==> config.mk <==
export PLATFORM = asap7
export DESIGN_NAME = axis_deframer
export DESIGN_NICKNAME = d
export VERILOG_FILES = /design/src/rtl/axis_deframer_pkg.sv /design/src/rtl/axis_deframer_oreg.sv /design/src/rtl/axis_deframer.sv
export SDC_FILE = /design/constraint.sdc
export NUM_CORES = 1
export LEC_CHECK = 0
export BUFFER_PORTS_ARGS = -buffer_cell BUFx2_ASAP7_75t_R
export CELL_PAD_IN_SITES_DETAIL_PLACEMENT = 0
export CELL_PAD_IN_SITES_GLOBAL_PLACEMENT = 2
export CORE_ASPECT_RATIO = 0.5
export CORE_MARGIN = 1
export CORE_UTILIZATION = 40
export CORNER = TC
export CTS_CLUSTER_SIZE = 24
export DETAILED_ROUTE_END_ITERATION = 12
export PLACE_DENSITY_LB_ADDON = 0.1
export SLEW_MARGIN = 20
export SYNTH_ARGS = -nofsm -noshare
export SYNTH_HDL_FRONTEND = slang
export SYNTH_SLANG_ARGS = --single-unit
==> constraint.sdc <==
# times in ps, capacitances in fF
create_clock -name aclk -period 680 [get_ports aclk]
set_clock_uncertainty 20 [all_clocks]
set_input_delay 34 -clock aclk [delete_from_list [all_inputs] [get_ports aclk]]
set_output_delay 34 -clock aclk [all_outputs]
set_load 0.5 [all_outputs]
==> src/rtl/axis_deframer_pkg.sv <==
// Shared constants for the byte-stream deframer: FSM state encodings,
// default delimiter bytes and the output beat layout.
package axis_deframer_pkg;

  localparam logic [1:0] HUNT    = 2'd0;
  localparam logic [1:0] DATA    = 2'd1;
  localparam logic [1:0] ESC     = 2'd2;
  localparam logic [1:0] DISCARD = 2'd3;

  localparam logic [7:0] DEF_START_BYTE  = 8'h7D;
  localparam logic [7:0] DEF_STOP_BYTE   = 8'h7E;
  localparam logic [7:0] DEF_ESCAPE_BYTE = 8'h7F;
  localparam int         DEF_MAX_LEN     = 1024;

  typedef struct packed {
    logic [7:0] data;
    logic       last;
    logic       user;
  } beat_t;

endpackage

==> src/rtl/axis_deframer_oreg.sv <==
// Single-stage AXI4-Stream output register. The upstream side may load a new
// beat whenever the register is empty or its current beat is being taken.
module axis_deframer_oreg
  import axis_deframer_pkg::*;
(
  input  logic       aclk,
  input  logic       areset,
  input  logic       load,
  input  beat_t      load_beat,
  output logic       load_ready,
  output logic       initiator_tvalid,
  input  logic       initiator_tready,
  output logic [7:0] initiator_tdata,
  output logic       initiator_tlast,
  output logic       initiator_tuser
);

  logic       valid_reg;
  logic [7:0] data_reg;
  logic       last_reg;
  logic       user_reg;

  always_ff @(posedge aclk) begin
    if (areset) begin
      valid_reg <= 1'b0;
      data_reg  <= 8'h00;
      last_reg  <= 1'b0;
      user_reg  <= 1'b0;
    end else if (load) begin
      valid_reg <= 1'b1;
      data_reg  <= load_beat.data;
      last_reg  <= load_beat.last;
      user_reg  <= load_beat.user;
    end else if (initiator_tready) begin
      valid_reg <= 1'b0;
      last_reg  <= 1'b0;
      user_reg  <= 1'b0;
    end
  end

  assign load_ready       = !valid_reg || initiator_tready;
  assign initiator_tvalid = valid_reg;
  assign initiator_tdata  = data_reg;
  assign initiator_tlast  = last_reg;
  assign initiator_tuser  = user_reg;

endmodule

==> src/rtl/axis_deframer.sv <==
// Byte-stream deframer: hunts for START, removes escapes, emits AXI4-Stream
// frames with tlast/tuser. Optional counters under AXIS_DEFRAMER_STATS_EN.
module axis_deframer
  import axis_deframer_pkg::*;
#(
  parameter logic [7:0] START_BYTE  = DEF_START_BYTE,
  parameter logic [7:0] STOP_BYTE   = DEF_STOP_BYTE,
  parameter logic [7:0] ESCAPE_BYTE = DEF_ESCAPE_BYTE,
  parameter int         MAX_LEN     = DEF_MAX_LEN
) (
  input  logic        aclk,
  input  logic        areset,
  input  logic        target_tvalid,
  output logic        target_tready,
  input  logic [7:0]  target_tdata,
  output logic        initiator_tvalid,
  input  logic        initiator_tready,
  output logic [7:0]  initiator_tdata,
  output logic        initiator_tlast,
  output logic        initiator_tuser
`ifdef AXIS_DEFRAMER_STATS_EN
  ,
  output logic [31:0] frame_cnt,
  output logic [31:0] err_cnt
`endif
);

  localparam int LEN_W = $clog2(MAX_LEN + 1);

  logic [1:0]       state_reg, state_next;
  logic [7:0]       hold_data_reg, hold_data_next;
  logic             hold_valid_reg, hold_valid_next;
  logic [LEN_W-1:0] len_reg, len_next;

  logic  accept;
  logic  take_payload;
  logic  emit;
  beat_t emit_beat;

  assign accept = target_tvalid && target_tready;

  always_comb begin
    state_next      = state_reg;
    hold_data_next  = hold_data_reg;
    hold_valid_next = hold_valid_reg;
    len_next        = len_reg;
    take_payload    = 1'b0;
    emit            = 1'b0;
    emit_beat       = '{data: hold_data_reg, last: 1'b0, user: 1'b0};

    if (accept) begin
      case (state_reg)
        HUNT: begin
          if (target_tdata == START_BYTE) begin
            state_next      = DATA;
            len_next        = '0;
            hold_valid_next = 1'b0;
          end
        end
        DATA: begin
          if (target_tdata == ESCAPE_BYTE) begin
            state_next = ESC;
          end else if (target_tdata == STOP_BYTE) begin
            emit            = hold_valid_reg;
            emit_beat.last  = 1'b1;
            hold_valid_next = 1'b0;
            state_next      = HUNT;
          end else if (target_tdata == START_BYTE) begin
            // A new START inside a frame aborts the partial frame and restarts.
            emit            = hold_valid_reg;
            emit_beat.last  = 1'b1;
            emit_beat.user  = 1'b1;
            hold_valid_next = 1'b0;
            len_next        = '0;
          end else begin
            take_payload = 1'b1;
          end
        end
        ESC: begin
          take_payload = 1'b1;
        end
        default: begin
          if (target_tdata == STOP_BYTE) begin
            state_next = HUNT;
          end else if (target_tdata == START_BYTE) begin
            state_next      = DATA;
            len_next        = '0;
            hold_valid_next = 1'b0;
          end
        end
      endcase
    end

    if (take_payload) begin
      if (len_reg == LEN_W'(MAX_LEN)) begin
        // Overlength: close the frame as aborted on the held byte, drop the rest.
        emit            = 1'b1;
        emit_beat.last  = 1'b1;
        emit_beat.user  = 1'b1;
        hold_valid_next = 1'b0;
        state_next      = DISCARD;
      end else begin
        emit            = hold_valid_reg;
        hold_data_next  = target_tdata;
        hold_valid_next = 1'b1;
        len_next        = len_reg + LEN_W'(1);
        state_next      = DATA;
      end
    end
  end

  always_ff @(posedge aclk) begin
    if (areset) begin
      state_reg      <= HUNT;
      hold_data_reg  <= 8'h00;
      hold_valid_reg <= 1'b0;
      len_reg        <= '0;
    end else begin
      state_reg      <= state_next;
      hold_data_reg  <= hold_data_next;
      hold_valid_reg <= hold_valid_next;
      len_reg        <= len_next;
    end
  end

  axis_deframer_oreg u_oreg (
    .aclk             (aclk),
    .areset           (areset),
    .load             (emit),
    .load_beat        (emit_beat),
    .load_ready       (target_tready),
    .initiator_tvalid (initiator_tvalid),
    .initiator_tready (initiator_tready),
    .initiator_tdata  (initiator_tdata),
    .initiator_tlast  (initiator_tlast),
    .initiator_tuser  (initiator_tuser)
  );

`ifdef AXIS_DEFRAMER_STATS_EN
  logic [31:0] frame_cnt_reg;
  logic [31:0] err_cnt_reg;

  always_ff @(posedge aclk) begin
    if (areset) begin
      frame_cnt_reg <= 32'd0;
      err_cnt_reg   <= 32'd0;
    end else if (initiator_tvalid && initiator_tready && initiator_tlast) begin
      if (initiator_tuser) err_cnt_reg <= err_cnt_reg + 32'd1;
      else                 frame_cnt_reg <= frame_cnt_reg + 32'd1;
    end
  end

  assign frame_cnt = frame_cnt_reg;
  assign err_cnt   = err_cnt_reg;
`endif

endmodule

==> results of run 1 <==
==> layer usage <==
metal  global-route usage, %  vias to the layer above  routed length, um
M3                      11.5                       79                222
M1                         -                      793                  -
M2                      13.1                     1029                217
M4                      2.97                       23                 33
M5                      1.61                        0                 20
M6                         0                        0                  0
M7                         0                        -                  0
==> where the power goes <==
| group | internal [W] | switching, W | leakage (nW) | total (W) |
|---|---|---|---|---|
| Combinational | 0.00000716 | 0.00000775 | 19.9 | 0.0000149 |
| Clock | 0.0000248 | 0.0000200 | 1.18 | 0.0000448 |
| Sequential | 0.0000600 | 0.00000169 | 7.27 | 0.0000617 |
| Total | 0.0000919 | 0.0000294 | 28.3 | 0.000121 |
==> per-stage QoR <==
stage	total power, W	hold WS (ps)	setup WS (ps)	area [um2]	std cells
3_5_place_dp	0.0000782	38.1	350	29.4	261
6_report	0.000121	3.68	350	31.1	279
3_3_place_gp	0.0000782	38.7	353	29.4	261
4_1_cts	0.000122	2.66	353	31.1	279
2_1_floorplan	0.0000763	9.69	395	27.8	207
5_1_grt	0.000125	3.18	340	31.1	279
==> how the worst max path moves through the flow <==
| stage | startpoint | to | slack (ps) | cells past startpoint |
|---|---|---|---|---|
| final | state_reg[0]$_SDFFE_PP0P_ | u_oreg.initiator_tuser$_SDFFE_PP0P_ | 350 | 5 |
| after detailed placement | target_tdata[5] | u_oreg.initiator_tuser$_SDFFE_PP0P_ | 350 | 6 |
| after CTS | state_reg[0]$_SDFFE_PP0P_ | u_oreg.initiator_tuser$_SDFFE_PP0P_ | 353 | 5 |
| after floorplan | len_reg[5]$_SDFF_PP0_ | len_reg[0]$_SDFF_PP0_ | 395 | 6 |
| after global routing | state_reg[0]$_SDFFE_PP0P_ | u_oreg.initiator_tuser$_SDFFE_PP0P_ | 340 | 5 |
| after global placement | target_tdata[5] | u_oreg.initiator_tuser$_SDFFE_PP0P_ | 353 | 6 |
==> cell families after synthesis <==
family	Yosys count	synth area share [%]
compound gates	69	31.8
xor+xnor	4	2.41
buf+inv	42	9.40
flops	33	34.6
simple gates	59	21.8
==> cell type report <==
type / instances / area, um2
fillers: 342 / 35.3
multi-input cells: 132 / 15.5
flip-flops and latches: 33 / 9.62
repair buffers: 33 / 2.41
inverters: 31 / 1.37
well taps: 42 / 1.22
clock buffers: 8 / 0.948
==> layout by cell type (no fill, tap or decap), drive strengths merged, types with 2 or more instances in the layout <==
cell and n:
OA21 24, AOI211 11, OR5 3, OA211 14, AND5 4, AO21 7, AND3 12, NAND2 13
AO211 2, AND4 6, DFFHQN 33, BUF 41, XOR2 3, AOI21 5, OR3 6, NOR2 4
INV 31, AND2 5, OR2 4, OA221 2
==> timing repair <==
item                                   CTS  global route
resized for setup                        0             0
endpoints found under the hold margin   19             0
hold buffers                            10             0
==> run metrics, run 1 <==
status=finished clean; routed wire length=approximately 490 um; H-tree depth=2; Clock Sinks=33; clock-pin slew on the worst setup and hold paths=21 ps; drt first pass iters=2; syn avg cell area=0.134 um2; cell area after synthesis=27.8 um2; WP data required=approximately 710 ps; Power Density=between 3000 and 4000 nW/um2; Max-Cap Viols=0; starting utilization of the core area=a little over two fifths; GRT overflow=0; insertion delay to the later sink of the worst-skew pair=~55 ps; maximum clock path buffer count=2; R2R setup slack=roughly 350 ps; r2r endpoint=u_oreg.initiator_tuser$_SDFFE_PP0P_; Least-Margin Pin Slew=between 150 and 200 ps; top-count cell post-synth=DFFHQNx1; hold crit path type=primary input to flip-flop; Post-Synthesis Cells=slightly above 200; Hold Crit Depth=2; max reg flops=11; relative slew slack=51.9%; Startpoint Class=flip-flop; n_diodes=0; async set-reset flop share out of synthesis=0%; Hold Path Origin=target_tdata[0]; Synthesis Warnings=1; crit-path cells=INVx1, AND3x1, AND4x1, NOR2x2, OA221x2; # IOs=24; RSZ-0062 raised after global routing=false; share of cells above drive strength 1=approximately 42%; Routability Congestion=approximately 0.55; net count after synthesis=approximately 220; Worst path slowest cell=DFFHQNx1; I/O Buffers=23; ranking of synthesized cells by area=DFFHQNx1 (35%), OA21x2 (8.8%), AOI211x1 (6.9%), OA211x2 (5.9%), INVx1 (4.7%); DRT antenna net count=0; Die ar.=roughly 110 um2; Core Area=roughly 66 um2; pin count of the biggest net entering global routing=23; Peak VDD IR=approximately 0.0011 V; Worst EP arrival=~360 ps; Yosys reg bits=33; Seq/Total Area, Yosys=34.6%; setup repair bufs after CTS=0; Final #Nets=~250; CP max stage delay=about 76 ps; Die X=13.8 um; CTS tree=built; r2r worst-path depth=5; part of the cycle the worst path needs=roughly half; total number of vias=1924; Critical Path Sink Type=flip-flop; CP delay by family, top=simple AND/OR/NAND/NOR gates; final-report max-slew violation count=0; Leakage Power=roughly 28 nW; CTS root buf=BUFx4; most instantiated cells after synthesis=DFFHQNx1 (33), INVx1 (30), OA21x2 (24), OA211x2 (14), NAND2x1 (13); Most used DFF post-synth=DFFHQNx1; GRT Overall Usage=under 10%; Worst R2R Start=state_reg[0]$_SDFFE_PP0P_; Fin Setup TNS=0 ps; wire per inst=around 1.8 um; synth unique cells=36; Yosys top cell by area=DFFHQNx1; die height=between 7 and 8 um; vias in the first global route=around 1.8k; Buffers & Inverters on Critical Path=1; Crit Path Class=flip-flop to flip-flop; Synth top area share=around 35%; Tmin final=~330 ps; Max Freq=roughly 3000 MHz; Final HPWL DP=366 um; CP Max Fanout=11; final setup vio count=0; first-pass GRT wire length=approximately 820 um; Rows=21; DR vias/cell=a little under 7; Fin. Hold Viols=0; DRC=0; hold path endpoint=hold_data_reg[0]$_SDFFE_PP0P_; fin util=between 40% and 50%; Num CTS Buffers=5; area grow syn2layout=12.0%; initial DRC count=28
Power figures use the tool's default switching activity.
==> run 2, diff against run 1 <==
--- a/config.mk
+++ b/config.mk
@@ -5,12 +5,13 @@
 export SDC_FILE = /design/constraint.sdc
 export NUM_CORES = 1
 export LEC_CHECK = 0
+export ABC_AREA = 1
 export BUFFER_PORTS_ARGS = -buffer_cell BUFx2_ASAP7_75t_R
 export CELL_PAD_IN_SITES_DETAIL_PLACEMENT = 0
 export CELL_PAD_IN_SITES_GLOBAL_PLACEMENT = 2
 export CORE_ASPECT_RATIO = 0.5
 export CORE_MARGIN = 1
-export CORE_UTILIZATION = 40
+export CORE_UTILIZATION = 37
 export CORNER = TC
 export CTS_CLUSTER_SIZE = 24
 export DETAILED_ROUTE_END_ITERATION = 12
==> constraint.sdc (replaced) <==
# times in ps, capacitances in fF
create_clock -name aclk -period 330 [get_ports aclk]
set_clock_uncertainty 20 [all_clocks]
set_input_delay 16.5 -clock aclk [delete_from_list [all_inputs] [get_ports aclk]]
set_output_delay 16.5 -clock aclk [all_outputs]
set_load 0.5 [all_outputs]
==> run metrics, run 2 <==
synth unique cells=28; Critical Path Sink Type=flip-flop; Synthesis Warnings=1; Fin Setup TNS=0 ps; Finished Cell Area=approximately 34 um2; # IOs=24; Worst EP arrival=338 ps; DR WL M4=roughly 23 um; DRC=0; Max-Cap Viols=0; Rows=22; Yosys reg bits=33; n_diodes=0; Routability Congestion=around 0.54; top-count cell post-synth=INVx1; cell area after synthesis=approximately 28 um2; Clock Sinks=33; Leakage Power=32.1 nW; hold crit path type=primary input to flip-flop; Least-Margin Pin Slew=140 ps; DP Area=31.4 um2; insertion delay to the later sink of the worst-skew pair=between 50 and 60 ps; net count after synthesis=between 200 and 300; maximum clock path buffer count=2; final-report max-slew violation count=0; async set-reset flop share out of synthesis=0%; DRT antenna net count=0; DR vias/cell=a little over 6; Final HPWL DP=roughly 410 um; total number of vias=2059; filler cell count=slightly above 400; final setup vio count=0; initial DRC count=35; max reg flops=11; most frequent cells in the layout=BUFx2 (46), INVx1 (41), DFFHQNx1 (33); I/O Buffers=23; Routed M2 length=257 um; syn avg cell area=about 0.12 um2; Seq/Total Area, Yosys=34.3%; M3 WL post-DR=~240 um; Post-Synthesis Cells=240; wire per inst=around 1.6 um; starting utilization of the core area=about 39%; vias in the first global route=between 2k and 2.5k; RSZ-0062 raised after global routing=false; Crit Path Class=flip-flop to flip-flop; Tmin final=~310 ps; GRT overflow=0; share of cells above drive strength 1=33.0%; CP Max Fanout=11; Fin. Hold Viols=0; part of the cycle the worst path needs=95.2%; Die ar.=about 120 um2; Num CTS Buffers=5; status=finished clean; routed wire length=about 540 um; WP data required=~350 ps; Most used DFF post-synth=DFFHQNx1; Peak VDD IR=about 0.0029 V; GRT Overall Usage=roughly 6.1%; clock-pin slew on the worst setup and hold paths=between 20 and 25 ps; Max Freq=3180 MHz; Power Density=7750 nW/um2; GR peak layer=M2; Final #Nets=between 300 and 400; commonest non-fill, non-tap cell in the layout=BUFx2; area grow syn2layout=21.3%; Startpoint Class=flip-flop; CTS root buf=BUFx4; pin count of the biggest net entering global routing=20; setup repair bufs after CTS=0; M2 usage=between 10% and 20%; CTS tree=built; first-pass GRT wire length=roughly 900 um; Core Area=roughly 73 um2; FF/Latch Area=~9.6 um2; H-tree depth=2; Die X=around 14 um; multi-input logic area=roughly 16 um2; drt first pass iters=3; relative slew slack=56.2%; GRT M3 Usage=between 10% and 20%; Synth top area share=between 30% and 40%; most instantiated cells after synthesis=INVx1 (41), DFFHQNx1 (33), NOR2x1 (31), NAND2x1 (23), AOI21x1 (20); Yosys top cell by area=DFFHQNx1; die height=a little over 8 um; GR Layer Usage M4=roughly 2.3%; ranking of synthesized cells by area=DFFHQNx1 (34%), NOR2x1 (9.7%), AOI21x1 (8.3%), NAND2x1 (7.2%), INVx1 (6.4%)
run 2: changes by cell type in the layout (fill, tap and decap cells not counted), moves of 11 or more:
cell / change
AOI21x1: +15
AO21x1: +11
OA211x2: -11
OA21x2: -12
INVx1: +11
BUFx2: +13
NOR2x1: +27
run 2: worst paths after layout:
check | from | endpoint | cells past startpoint | slack (ps)
min reg2reg | u_oreg.initiator_tdata[4]$_SDFFE_PP0P_ | u_oreg.initiator_tdata[4]$_SDFFE_PP0P_ | 1 | 33
max | state_reg[0]$_SDFFE_PP0P_ | len_reg[0]$_SDFF_PP0_ | 9 | 16
max reg2reg | state_reg[0]$_SDFFE_PP0P_ | len_reg[0]$_SDFF_PP0_ | 9 | 16
min | areset | hold_valid_reg$_SDFFE_PP0P_ | 3 | 0.9
run 2: cell type report:
class | count | area share (%)
Clock buffer | 8 | 2.91
Sequential cell | 33 | 28.3
Tap cell | 44 | 3.77
Timing Repair Buffer | 54 | 12.1
Multi-Input combinational cell | 158 | 47.1
Inverter | 44 | 5.87
run 2: stage by stage:
step	hold slack, ps	util, %	power, W	std cells	setup WS, ps
2_1_floorplan	-1.73	-	0.000159	240	17.0
3_3_place_gp	23.4	43.1	0.000168	311	4.62
3_5_place_dp	23.2	43.1	0.000168	311	1.93
4_1_cts	1.03	46.7	0.000266	341	10.6
5_1_grt	2.55	46.8	0.000272	341	0.0689
6_report	0.943	46.8	0.000264	341	15.9
run 2: cell families after synthesis:
kind of cell | count (synthesis) | synth area share [%]
simple gates | 89 | 29.4
buf+inv | 49 | 8.83
compound gates | 68 | 27.0
flops | 33 | 34.3
xor+xnor | 1 | 0.571
run 2: layer usage:
layer,up-vias,share of wire [%]
M7,-,0
M6,0,0
M5,0,3.0
M4,19,4.3
M3,57,45
M2,1101,48
M1,882,-
run 2: worst max-delay path: stages (launching register included):
cell and delay, ps:
DFFHQNx1 51, INVx1 18, AND2x2 33, INVx1 16
AOI21x1 18, NAND2x1 12, AOI21x1 24, NAND2x1 41
XOR2x2 45, AND3x1 23
run 2: timing repair:
item	in CTS	in global routing
hold buffers	22	0
resized for setup	0	1
hold endpoints to repair	15	0
endpoints found under the setup margin	0	1
run 2: where the power goes:
group | internal (W) | switching [W] | total [W]
Clock | 0.0000556 | 0.0000414 | 0.0000969
Combinational | 0.0000182 | 0.0000223 | 0.0000405
Sequential | 0.000124 | 0.00000240 | 0.000126
==> run 3, diff against run 2 <==
--- a/config.mk
+++ b/config.mk
@@ -15,7 +15,7 @@
 export CORNER = TC
 export CTS_CLUSTER_SIZE = 24
 export DETAILED_ROUTE_END_ITERATION = 12
-export PLACE_DENSITY_LB_ADDON = 0.1
+export PLACE_DENSITY_LB_ADDON = 0.2
 export SLEW_MARGIN = 20
 export SYNTH_ARGS = -nofsm -noshare
 export SYNTH_HDL_FRONTEND = slang
==> run metrics, run 3 (synthesis results as in run 2) <==
Leakage Power=between 30 and 40 nW; Startpoint Class=flip-flop; Routability Congestion=between 0.5 and 0.6; GRT overflow=0; Power Density=7400 nW/um2; max reg flops=11; initial DRC count=45; Final #Nets=just over 300; I/O Buffers=23; H-tree depth=2; maximum clock path buffer count=2; insertion delay to the later sink of the worst-skew pair=56 ps; n_diodes=0; Max Freq=3160 MHz; Tmin final=316 ps; Worst Hold Slack=between 0.4 and 0.5 ps; Die ar.=~120 um2; CTS root buf=BUFx4; first-pass GRT wire length=roughly 900 um; die height=between 8 and 9 um; Die X=~14 um; Critical Path Sink Type=flip-flop; clock-pin slew on the worst setup and hold paths=22 ps; crit-path cells=INVx1, AND2x2, OAI21x1, NOR2x1, OAI21x1, NOR2x2, BUFx3, OA31x2, NOR2x1, BUFx2; final setup vio count=0; Crit Path Class=flip-flop to flip-flop; WP data required=356 ps; Least-Margin Pin Slew=~140 ps; relative slew slack=between 50% and 60%; status=finished clean; Peak VDD IR=roughly 0.0023 V; RSZ-0062 raised after global routing=true; routed wire length=522 um; CP Max Fanout=7; part of the cycle the worst path needs=between 90% and 100%; total number of vias=a little over 2k; Fin. Hold Viols=0; # IOs=24; DR vias/cell=slightly below 6; starting utilization of the core area=38.5%; Core Area=around 73 um2; GRT Overall Usage=under 10%; Routed M2 length=233 um; Worst path slowest cell=DFFHQNx1; Clock Sinks=33; final-report max-slew violation count=0; DR WL M4=around 29 um; fin util=roughly 47%; filler cell count=between 400 and 500; wire per inst=1.52 um; share of cells above drive strength 1=between 30% and 40%; Max-Cap Viols=0; DRT antenna net count=0; hold crit path type=primary input to flip-flop; M3 WL post-DR=about 240 um; CP max stage delay=slightly above 50 ps; Rows=22; vias in the first global route=between 2k and 2.5k; Final HPWL DP=406 um; pin count of the biggest net entering global routing=20; DRC=0; Worst EP arrival=342 ps; area grow syn2layout=21.5%; Final Power=between 0.0002 and 0.0003 W; commonest non-fill, non-tap cell in the layout=BUFx2; Num CTS Buffers=5; most frequent cells in the layout=BUFx2 (46), INVx1 (41), DFFHQNx1 (33); drt first pass iters=3; CTS tree=built
-- run 3: metal layers --
layer  vias up  share of wire (%)  track usage [%]
M7           -                  0                0
M6           0                  0                0
M5           0                2.9             1.76
M4          21                5.6             2.47
M3          76                 47             11.7
M2        1066                 45             13.2
M1         888                  -                -
-- run 3: cell type report --
class | count | area, um2 | area share, %
timing repair buffer | 57 | 4.32 | 12.7
clock inverter | 2 | 0.146 | 0.428
sequential | 33 | 9.62 | 28.2
clock buffer | 6 | 0.714 | 2.09
tap | 44 | 1.28 | 3.76
inverter | 44 | 2.00 | 5.86
multi-input combinational | 158 | 16.0 | 47.0
-- run 3: path summary, 6_finish.rpt --
check,start,to,slack [ps],depth (start not counted)
min reg2reg,u_oreg.initiator_tdata[5]$_SDFFE_PP0P_,u_oreg.initiator_tdata[5]$_SDFFE_PP0P_,33,1
max reg2reg,state_reg[0]$_SDFFE_PP0P_,u_oreg.initiator_tlast$_SDFFE_PP0P_,14,10
max,state_reg[0]$_SDFFE_PP0P_,u_oreg.initiator_tlast$_SDFFE_PP0P_,14,10
min,target_tdata[7],hold_data_reg[7]$_SDFFE_PP0P_,0.5,5
-- run 3: timing repair --
action	in CTS	in global routing
setup endpoints to repair	0	1
hold buffers	23	0
hold endpoints to repair	19	0
gates resized for setup	0	1
setup buffers	0	0
-- run 3: per-stage QoR --
stage,instances,TNS (ps),area (um2),setup slack (ps)
3_5_place_dp,313,0,31.5,9.61
5_1_grt,344,-2.03,34.1,-1.46
3_3_place_gp,313,0,31.5,15.6
4_1_cts,344,0,34.0,9.43
6_report,344,0,34.1,13.6
2_1_floorplan,240,0,28.1,17.0
-- run 3: critical path, delay by kind of cell (launching register included) --
kind / cells / cell delay, ps
DFF: 1 / 52
and+or+nand+nor: 4 / 83
AOI/OAI and AO/OA: 3 / 84
buffers and inverters: 3 / 66
-- run 3: where the power goes --
group	leakage (nW)	internal [W]	switching [W]
Combinational	23.7	0.0000186	0.0000225
Sequential	7.27	0.000124	0.00000239
Clock	1.06	0.0000424	0.0000426
